[src/rtl/usb_in_sched_pkg.sv]
// Package for the USB IN endpoint transmit scheduler.
// Holds the scheduler state encoding, the packet-length and endpoint-number
// widths, and the length clamp helper. All scheduler files import it.
package usb_in_sched_pkg;

  typedef enum logic [1:0] {
    IDLE    = 2'd0,
    SEND    = 2'd1,
    NAKWAIT = 2'd2
  } state_t;

  localparam int LEN_W = 12;  // txdat_len / per-source byte count width
  localparam int EP_W  = 4;   // USB endpoint number width

  // Packet length offered to the controller: what the source holds,
  // clamped to the maximum packet size.
  function automatic logic [LEN_W-1:0] min_len(input logic [LEN_W-1:0] avail,
                                               input logic [LEN_W-1:0] max_len);
    return (avail > max_len) ? max_len : avail;
  endfunction

endpackage

[src/rtl/usb_in_ep_mux.sv]
// NUM_EP-way source selector for the IN transmit scheduler.
// Picks the byte count and head byte of source sel_i and produces a one-hot
// decode of sel_i. An index outside 0..NUM_EP-1 selects nothing (all zero).
// Ports:
//   sel_i       source index
//   ep_avail_i  packed per-source byte counts, source 0 in the LSBs
//   ep_dat_i    packed per-source head bytes, source 0 in the LSBs
//   avail_o     byte count of the selected source
//   dat_o       head byte of the selected source
//   sel_oh_o    one-hot decode of sel_i
module usb_in_ep_mux
  import usb_in_sched_pkg::*;
#(
  parameter int NUM_EP = 4
) (
  input  logic [EP_W-1:0]         sel_i,
  input  logic [NUM_EP*LEN_W-1:0] ep_avail_i,
  input  logic [NUM_EP*8-1:0]     ep_dat_i,
  output logic [LEN_W-1:0]        avail_o,
  output logic [7:0]              dat_o,
  output logic [NUM_EP-1:0]       sel_oh_o
);

  always_comb begin
    avail_o  = '0;
    dat_o    = '0;
    sel_oh_o = '0;
    for (int i = 0; i < NUM_EP; i++) begin
      if (sel_i == EP_W'(i)) begin
        avail_o     = ep_avail_i[i*LEN_W +: LEN_W];
        dat_o       = ep_dat_i[i*8 +: 8];
        sel_oh_o[i] = 1'b1;
      end
    end
  end

endmodule

[src/rtl/usb_in_ep_tx_sched.sv]
// USB IN endpoint transmit scheduler.
// Shares the controller's single IN transmit port (txdat/txcork/txpop) between
// NUM_EP first-word-fall-through byte FIFOs. Endpoint numbers 1..NUM_EP map to
// source index 0..NUM_EP-1. While idle it tracks the controller's current
// endpoint and presents txcork/txdat_len for it; during a transaction it
// freezes the selection and steers txpop to the chosen FIFO.
// Optional feature: define USB_IN_ZLP_EN to send a zero-length packet after a
// full MAX_PKT packet that emptied its source.
// Ports:
//   clk_i, reset_i     PHY_CLKOUT clock, asynchronous active-high reset
//   usbrst_i           USB bus reset, synchronous abort to IDLE
//   endpt_i            current endpoint number from the controller
//   txact_i            IN transaction in progress
//   txpop_i            controller takes one byte this cycle
//   txpktfin_i         controller finished the packet
//   txcork_o           1 = nothing to send for this endpoint (NAK)
//   txdat_len_o        packet length in bytes
//   txdat_o            byte for the controller (valid in SEND)
//   ep_avail_i         packed per-source byte counts
//   ep_dat_i           packed per-source head bytes
//   ep_rd_o            one-hot pop strobe to the sources
//   ep_busy_o          source currently being drained
//   overpop_o          sticky: a pop arrived beyond the committed length
module usb_in_ep_tx_sched
  import usb_in_sched_pkg::*;
#(
  parameter int NUM_EP  = 4,
  parameter int MAX_PKT = 512
) (
  input  logic                    clk_i,
  input  logic                    reset_i,
  input  logic                    usbrst_i,
  input  logic [EP_W-1:0]         endpt_i,
  input  logic                    txact_i,
  input  logic                    txpop_i,
  input  logic                    txpktfin_i,
  output logic                    txcork_o,
  output logic [LEN_W-1:0]        txdat_len_o,
  output logic [7:0]              txdat_o,
  input  logic [NUM_EP*LEN_W-1:0] ep_avail_i,
  input  logic [NUM_EP*8-1:0]     ep_dat_i,
  output logic [NUM_EP-1:0]       ep_rd_o,
  output logic [NUM_EP-1:0]       ep_busy_o,
  output logic                    overpop_o
);

  localparam logic [LEN_W-1:0] MAX_LEN = LEN_W'(MAX_PKT);
  localparam logic [EP_W:0]    EP_LAST = (EP_W+1)'(NUM_EP);

  state_t           state_q;
  logic [EP_W-1:0]  sel_q;
  logic [LEN_W-1:0] len_q;
  logic [LEN_W-1:0] cnt_q;
  logic             cork_q;
  logic             overpop_q;
  logic             txact_q;

  logic [EP_W-1:0]   sel_d;
  logic [EP_W-1:0]   mux_sel;
  logic [LEN_W-1:0]  avail;
  logic [7:0]        dat;
  logic [NUM_EP-1:0] sel_oh;
  logic              hit;
  logic [LEN_W-1:0]  len_d;
  logic              cork_d;
  logic              act_rise;
  logic              act_fall;
  logic              pop_ok;
  logic              pop_over;

  // Endpoint 0 wraps to an out-of-range index, which the mux treats as empty.
  assign sel_d = endpt_i - EP_W'(1);
  assign hit   = (endpt_i != '0) && ({1'b0, endpt_i} <= EP_LAST);

  // While idle the mux follows the live endpoint so outputs lag it by one
  // cycle; otherwise it stays on the frozen selection.
  assign mux_sel = (state_q == IDLE) ? sel_d : sel_q;

  usb_in_ep_mux #(
    .NUM_EP(NUM_EP)
  ) u_mux (
    .sel_i     (mux_sel),
    .ep_avail_i(ep_avail_i),
    .ep_dat_i  (ep_dat_i),
    .avail_o   (avail),
    .dat_o     (dat),
    .sel_oh_o  (sel_oh)
  );

  assign len_d = hit ? min_len(avail, MAX_LEN) : '0;

  assign act_rise = txact_i && !txact_q;
  assign act_fall = !txact_i && txact_q;

  // Bus reset kills the strobe in the same cycle, before the state changes.
  assign pop_ok   = (state_q == SEND) && txpop_i && (cnt_q < len_q) && !usbrst_i;
  assign pop_over = (state_q == SEND) && txpop_i && (cnt_q >= len_q) && !usbrst_i;

`ifdef USB_IN_ZLP_EN
  logic [NUM_EP-1:0] zlp_q;
  logic              zlp_pend;
  logic              zlp_set;

  always_comb begin
    zlp_pend = 1'b0;
    for (int i = 0; i < NUM_EP; i++) begin
      if (sel_d == EP_W'(i)) zlp_pend = zlp_q[i];
    end
  end

  // A simultaneous final pop counts toward the full packet and the emptied source.
  assign zlp_set = ((cnt_q + LEN_W'(pop_ok)) == MAX_LEN) &&
                   ((avail - LEN_W'(pop_ok)) == '0);

  assign cork_d = !hit || ((len_d == '0) && !(zlp_pend && (avail == '0)));

  always_ff @(posedge clk_i or posedge reset_i) begin
    if (reset_i) begin
      zlp_q <= '0;
    end else if (usbrst_i) begin
      zlp_q <= '0;
    end else if ((state_q == SEND) && txpktfin_i) begin
      for (int i = 0; i < NUM_EP; i++) begin
        if (sel_q == EP_W'(i)) begin
          if (zlp_set)           zlp_q[i] <= 1'b1;
          else if (len_q == '0)  zlp_q[i] <= 1'b0;
        end
      end
    end
  end
`else
  assign cork_d = !hit || (len_d == '0);
`endif

  always_ff @(posedge clk_i or posedge reset_i) begin
    if (reset_i) begin
      state_q   <= IDLE;
      sel_q     <= '0;
      len_q     <= '0;
      cnt_q     <= '0;
      cork_q    <= 1'b1;
      overpop_q <= 1'b0;
      txact_q   <= 1'b0;
    end else begin
      txact_q <= txact_i;
      if (pop_over) overpop_q <= 1'b1;

      if (usbrst_i) begin
        state_q <= IDLE;
        cnt_q   <= '0;
        cork_q  <= 1'b1;
        len_q   <= '0;
      end else begin
        case (state_q)
          IDLE: begin
            if (act_rise) begin
              // Selection and length freeze for the whole transaction.
              state_q <= cork_q ? NAKWAIT : SEND;
              cnt_q   <= '0;
            end else begin
              sel_q  <= sel_d;
              cork_q <= cork_d;
              len_q  <= len_d;
            end
          end
          SEND: begin
            if (pop_ok) cnt_q <= cnt_q + LEN_W'(1);
            // A pop in the finishing cycle is still forwarded above.
            if (txpktfin_i || act_fall) begin
              state_q <= IDLE;
              cnt_q   <= '0;
            end
          end
          NAKWAIT: begin
            if (act_fall) state_q <= IDLE;
          end
          default: state_q <= IDLE;
        endcase
      end
    end
  end

  assign txcork_o    = cork_q;
  assign txdat_len_o = len_q;
  assign txdat_o     = dat;
  assign overpop_o   = overpop_q;
  assign ep_rd_o     = {NUM_EP{pop_ok}} & sel_oh;
  assign ep_busy_o   = (state_q == SEND) ? sel_oh : '0;

endmodule

[config.mk]
export PLATFORM = ihp-sg13g2
export DESIGN_NAME = usb_in_ep_tx_sched
export DESIGN_NICKNAME = d
export VERILOG_FILES = /design/src/rtl/usb_in_sched_pkg.sv /design/src/rtl/usb_in_ep_mux.sv /design/src/rtl/usb_in_ep_tx_sched.sv
export SDC_FILE = /design/constraint.sdc
export NUM_CORES = 1
export LEC_CHECK = 0
export BUFFER_PORTS_ARGS = -buffer_cell sg13g2_buf_2
export CAP_MARGIN = 15
export CELL_PAD_IN_SITES_DETAIL_PLACEMENT = 0
export CELL_PAD_IN_SITES_GLOBAL_PLACEMENT = 1
export CORE_UTILIZATION = 33
export DETAILED_ROUTE_END_ITERATION = 6
export PLACE_DENSITY_LB_ADDON = 0.1
export SETUP_SLACK_MARGIN = 0.3
export SYNTH_ARGS = -nofsm -noshare
export SYNTH_HDL_FRONTEND = slang
export SYNTH_SLANG_ARGS = --single-unit
[constraint.sdc]
create_clock -name clk_i -period 1.3 [get_ports clk_i]
set_clock_uncertainty 0.05 [all_clocks]
set_input_delay 0.13 -clock clk_i [delete_from_list [all_inputs] [get_ports clk_i]]
set_output_delay 0.13 -clock clk_i [all_outputs]
set_load 0.005 [all_outputs]
==> impl_metrics.py, run 1 <==
metrics = {
    "placed_design": {
        "place_congestion": 0.586,
        "pre_cts_ws_ns": -0.196,
        "portBuffers": 117,
        "place_area_um2": 5960,
        "dp_hpwl_um": 10400,
    },
    "drt": {
        "vias": 2858,
        "wl_metal3_um": 5020,
        "vias_per_cell": 5.25,
        "dr.first_iter.drc_count": 202,
        "ant_nets": 0,
        "drt-pass1-iter-count": 4,
        "wl_metal4_um": 519,
        "wl_metal2_um": 7180,
        "wl_um": 12700,
        "remaining_drc_errors": 0,
        "avgRoutedWirePerCell_um": 23.4,
    },
    "global_routing": {
        "antenna_found_initial": 0,
        "grt_usage": 0.0776,
        "first_global_vias": 2990,
        "gr-total-overflow": 0,
        "grt_pass1_wl_um": 19100,
        "grt_max_degree": 9,
    },
    "logic_synthesis": {
        "synth_comb_area_leader": "simple AND/OR/NAND/NOR gates",
        "syn_avg_cell_area_um2": 14.3,
        "synth_cells": 295,
        "synth_compound_area_frac": 0.186,
        "synthesis.area_um2": 4220,
        "ys_warn_count": 1,
        "seq_area_frac_synth": 0.360,
        "synth.area.mux_share": 0.0904,
        "synth.distinct_cells": 35,
        "synth_xor_area_frac": 0.0310,
        "synth_flop_cell": "dfrbpq_1",
        "ys_seq_elements": 31,
        "yosys.area_share.simple": 0.275,
    },
    "sta": {
        "setup_tns_ns": -5.80,
        "layout_setup_ws_ns": -0.219,
        "max-slew-margin-rel": 0.904,
        "setup_viol": 40,
        "hold_viol": 0,
        "rsz0062_at_grt": "yes",
        "maxSlewViolCount": 0,
        "drv_fanout": 0,
        "tightest_slew_ns": 0.241,
        "max_freq_ghz": 0.658,
        "period_share": 1.17,
        "fin_crit_ns": 1.52,
    },
    "setup_path": {
        "r2r_cells": 15,
        "path_max_fanout": 8,
        "endpoint": "txdat_o[5]",
        "worstReg2RegStart": "txdat_len_o[4]",
        "required_ns": 1.12,
        "start_kind": "flop",
        "end_kind": "output port",
        "r2r_slack_ns": -0.20,
        "worst-setup-path-type": "flop to output port",
        "critPathLaunch": "state_q[1]",
        "arrival_ns": 1.34,
        "r2r-end": "overpop_o",
    },
    "finish": {
        "fillers": 746,
        "antenna_cells": 0,
        "post-route-cell-area_um2": 6760,
        "drive_above_1_share": 0.395,
        "nets": 630,
        "final-seq-area_um2": 1530,
        "multi_input_area_um2": 2590,
        "syn2layout_area_growth_pct": 60.4,
    },
    "floorplanning": {
        "fp.coreArea_um2": 12300,
        "row_count": 29,
        "n_tap_cell": 0,
        "initial_utilization": 0.342,
        "ios": 120,
        "dieHeight_um": 148,
        "die_area_um2": 21900,
        "die_x_um": 148,
    },
    "clock_tree": {
        "cts_root_buf": "buf_4",
        "cts_max_level": 3,
        "clk_path_buf_depth": 2,
        "clkSlewWorstSetupHoldPaths_ns": 0.04,
        "clkSinkCount": 31,
        "clk-insertion-delay-late_ns": 0.22,
        "cts_buffers": 9,
        "cts_tree": "done",
    },
    "status": {
        "outcome": "finished with violations",
        "violations": "negative setup slack",
    },
    "pwr": {
        "power_density_nw_per_um2": 387,
        "ir_drop_uv": 3130,
        "leakagePower_nw": 386,
    },
    "hold_path": {
        "hp-start": "usbrst_i",
        "hp-class": "input pin to flop",
    },
    "run": {
        "cap_violations": 0,
    },
}
state kept, by name (all words and copies together), names as in the netlist:
name	cells
cnt_q	12
overpop_o	1
sel_q	4
state_q	2
txact_q	1
txcork_o	1
txdat_len_o	10
cells in the mapped netlist, types with 3 or more instances:
| library cell | instances | area [um2] |
|---|---|---|
| a22oi_1 | 31 | 336 |
| dfrbpq_1 | 31 | 1520 |
| nand2_1 | 30 | 218 |
| nor2_1 | 26 | 189 |
| o21ai_1 | 25 | 227 |
| and2_1 | 19 | 172 |
| inv_1 | 18 | 98.0 |
| nor2b_1 | 14 | 127 |
| xnor2_1 | 9 | 131 |
| a21oi_1 | 8 | 72.6 |
| a21o_1 | 7 | 88.9 |
| buf_1 | 7 | 50.8 |
| nor3_1 | 7 | 63.5 |
| mux2_1 | 6 | 109 |
| mux2_2 | 6 | 120 |
| nand2b_1 | 6 | 54.4 |
| a221oi_1 | 4 | 58.1 |
| mux4_1 | 4 | 152 |
| nand3_1 | 4 | 36.3 |
| nor4_1 | 4 | 43.5 |
| or2_1 | 4 | 36.3 |
| or2_2 | 4 | 43.5 |
| and3_1 | 3 | 38.1 |
| buf_2 | 3 | 27.2 |
cell usage in the layout (no fill, tap or decap), drive strengths merged, types with 4 or more instances in the layout:
| cell type | netlist | final |
|---|---|---|
| a21o | 7 | 7 |
| a21oi | 8 | 8 |
| a221oi | 4 | 4 |
| a22oi | 31 | 31 |
| and2 | 19 | 19 |
| buf | 13 | 259 |
| dfrbpq | 31 | 31 |
| inv | 18 | 19 |
| mux2 | 12 | 12 |
| mux4 | 4 | 4 |
| nand2 | 31 | 31 |
| nand2b | 6 | 6 |
| nand3 | 4 | 4 |
| nor2 | 28 | 28 |
| nor2b | 15 | 15 |
| nor3 | 8 | 8 |
| nor4 | 4 | 4 |
| o21ai | 25 | 25 |
| or2 | 8 | 8 |
| xnor2 | 9 | 9 |
critical path, cell delays in order (launching register included):
cell      delay, ns
dfrbpq_2       0.19
or2_2          0.16
buf_8          0.09
buf_16         0.07
o21ai_1        0.16
and2_2         0.18
buf_8          0.09
a22oi_1        0.06
nand2_1        0.05
buf_2          0.08
power breakdown:
group / internal (mW) / switching [mW] / total, mW
Sequential: 1.34 / 0.0237 / 1.36
Combinational: 0.419 / 0.291 / 0.710
Clock: 0.298 / 0.247 / 0.545
cell families (layout without fill, tap and decap cells):
kind of cell / after synthesis / after routing
AO/OA/AOI/OAI: 75 / 75
XOR/XNOR: 9 / 9
buffers and inverters: 31 / 279
flip-flops: 31 / 31
multiplexers: 16 / 16
other: 1 / 2
AND/OR/NAND/NOR: 132 / 132
metal layers:
metal | track usage | vias up | part of all wire
Metal5 | 0 | - | 0
Metal4 | 0 | 0 | 0.041
Metal3 | 0.115 | 87 | 0.39
Metal2 | 0.206 | 1221 | 0.56
Metal1 | - | 1550 | -
worst min-delay path by stage:
stage / to / cells after the start
final: state_q[1] / 2
after global routing: state_q[1] / 2
after detailed placement: txact_q / 1
after CTS: state_q[1] / 2
after floorplan: txact_q / 0
after global placement: txact_q / 1
per-stage QoR:
stage / cells / hold WS (ns) / utilization / power (mW)
after global routing: 544 / 0.0299 / 0.549 / 2.76
after global placement: 487 / 0.182 / 0.484 / 1.94
after detailed placement: 487 / 0.184 / 0.484 / 1.95
after floorplan: 296 / 0.112 / - / 1.68
final: 544 / 0.0389 / 0.549 / 2.62
after CTS: 528 / 0.0338 / 0.528 / 2.55
repair_timing:
item	4_1_cts	5_1_grt
pin swaps	41	30
setup buffers	25	16
resized for setup	33	22
setup endpoints to repair	45	45
hold endpoints to repair	1	0
hold buffers	1	0
area by class of cell:
class	count	share of cell area
multi-input combinational	232	0.382
timing repair buffer	246	0.348
sequential	31	0.227
clock buffer	14	0.0247
inverter	18	0.0150
tie	2	0.00215
clock inverter	1	0.000805
Power figures use the tool's default switching activity.
==> inputs of run 2 (changes only) <==
Settings changed: SKIP_LAST_GASP from default to 1.
==> run 2 against run 1 <==
Against the previous run: the run still ends with negative setup slack unresolved; routed wire length fell by 0.84%; core utilization shrank 0.32 points; critical path depth stayed put; sequential cell count unchanged; clock power barely moved; via count fell by 0.14%; cell count down 0.18%; non-clock buffer count fell by 1.
==> impl_metrics.py, run 2 (synthesis results as in run 1) <==
metrics = {
    "clock_tree": {
        "cts_max_level": 3,
        "clkSinkCount": 31,
        "clk-insertion-delay-late_ns": 0.22,
        "clkSlewWorstSetupHoldPaths_ns": 0.04,
        "cts_buffers": 9,
        "clk_path_buf_depth": 2,
        "cts_tree": "done",
        "cts_root_buf": "buf_4",
    },
    "global_routing": {
        "grt.busiest_layer": "Metal2",
        "grt_usage": 0.0776,
        "use_metal3": 0.115,
        "use_metal2": 0.206,
        "antenna_found_initial": 0,
        "gr-total-overflow": 0,
        "grt_pass1_wl_um": 19100,
        "metal4_usage": 0,
        "first_global_vias": 2988,
        "grt_max_degree": 9,
    },
    "setup_path": {
        "worst-setup-path-type": "flop to output port",
        "end_kind": "output port",
        "critPathTopFamily": "simple AND/OR/NAND/NOR gates",
        "worstPathCellList": "or2_2 > buf_8 > buf_16 > o21ai_1 > and2_2 > buf_8 > a22oi_1 > nand2_1 > buf_2",
        "critical-path-max-stage-delay_ns": 0.19,
        "cpMaxStageDelayCell": "dfrbpq_2",
        "path_max_fanout": 8,
        "cp_common_cell": "buf_8",
        "start_kind": "flop",
        "arrival_ns": 1.35,
        "path_buf_inv": 4,
        "required_ns": 1.12,
    },
    "status": {
        "violations": "negative setup slack",
        "outcome": "finished with violations",
    },
    "floorplanning": {
        "initial_utilization": 0.342,
        "n_tap_cell": 0,
        "fp.coreArea_um2": 12300,
        "ios": 120,
        "die_x_um": 148,
        "die_area_um2": 21900,
        "row_count": 29,
        "dieHeight_um": 148,
    },
    "drt": {
        "ant_nets": 0,
        "dr.first_iter.drc_count": 167,
        "vias": 2854,
        "avgRoutedWirePerCell_um": 23.2,
        "wl_um": 12600,
        "drt-pass1-iter-count": 5,
        "vias_per_cell": 5.26,
        "remaining_drc_errors": 0,
    },
    "pwr": {
        "p_sw_frac": 0.214,
        "power_density_nw_per_um2": 387,
        "power_mw": 2.60,
        "power.switching_uw": 557,
        "p_comb_frac": 0.267,
        "leakagePower_nw": 388,
        "clockPowerShare": 0.210,
        "seq_power_share": 0.523,
        "p_int_mw": 2.05,
        "ir_drop_uv": 3150,
    },
    "finish": {
        "fillers": 751,
        "utilization": 0.546,
        "syn2layout_area_growth_pct": 59.4,
        "final_common_cell": "buf_2",
        "largest_reg_flops": 12,
        "nets": 629,
        "antenna_cells": 0,
        "layout_common_cells": "buf_2, buf_1, a22oi_1",
        "regMostFlops": "cnt_q",
        "drive_above_1_share": 0.387,
    },
    "sta": {
        "maxSlewViolCount": 0,
        "holdWs_ns": 0.0373,
        "layout_setup_ws_ns": -0.230,
        "hold_viol": 0,
        "fin_crit_ns": 1.53,
        "tightest_slew_ns": 0.255,
        "period_share": 1.18,
        "drv_fanout": 0,
        "rsz0062_at_grt": "yes",
        "setup_viol": 39,
        "max-slew-margin-rel": 0.898,
        "max_freq_ghz": 0.654,
        "setup_tns_ns": -5.59,
    },
    "hold_path": {
        "hp-class": "input pin to flop",
    },
    "placed_design": {
        "portBuffers": 117,
        "dp_hpwl_um": 10400,
        "pre_cts_ws_ns": -0.196,
        "place_congestion": 0.586,
    },
    "run": {
        "cap_violations": 0,
    },
}
-- run 2: changes by cell type in the layout (fill, tap and decap cells not counted) --
cell     before  now
buf_1        97   99
buf_2       134  133
buf_4        13   12
buf_8        13   12
nand2_1      27   29
nand2_2       4    2
-- run 2: worst paths after layout --
check	start	to	slack [ns]	depth (start not counted)
max	state_q[1]	txdat_o[5]	-0.23	9
min	usbrst_i	state_q[1]	0.04	2
max reg2reg	cnt_q[5]	overpop_o	-0.20	15
min reg2reg	cnt_q[10]	cnt_q[10]	0.23	1
max in group asynchronous	reset_i	state_q[0]	0.67	3
min in group asynchronous	reset_i	txdat_len_o[8]	0.21	2
-- run 2: layout make-up --
| cell class | count | area [um2] | share of cell area |
|---|---|---|---|
| Clock buffer | 14 | 167 | 0.0248 |
| Clock inverter | 1 | 5.44 | 0.000810 |
| Inverter | 18 | 102 | 0.0151 |
| Multi-Input combinational cell | 232 | 2580 | 0.384 |
| Sequential cell | 31 | 1530 | 0.228 |
| Tie cell | 2 | 14.5 | 0.00216 |
| Timing Repair Buffer | 245 | 2320 | 0.345 |
-- run 2: per-stage QoR --
stage / std cells / instance area, um2
floorplan: 296 / 4350
global placement: 487 / 5960
detailed placement: 487 / 5960
CTS: 528 / 6490
global route: 543 / 6720
finish: 543 / 6720
-- run 2: per-layer routing --
metal / wire [um] / vias to the layer above
Metal5: 0 / -
Metal4: 433 / 0
Metal3: 4990 / 76
Metal2: 7200 / 1228
Metal1: - / 1550
-- run 2: what timing repair did --
item,4_1_cts,5_1_grt
pin swaps,36,31
setup endpoints to repair,45,45
setup buffers,25,15
resized for setup,29,21
hold buffers,1,0
endpoints found under the hold margin,1,0
-- run 2: power by group through the flow --
stage | Sequential [mW] | Clock (mW) | Combinational [mW]
floorplan | 1.37 | 0 | 0.306
global placement | 1.37 | 0 | 0.569
detailed placement | 1.37 | 0 | 0.573
CTS | 1.36 | 0.556 | 0.631
global route | 1.37 | 0.615 | 0.763
finish | 1.36 | 0.546 | 0.696
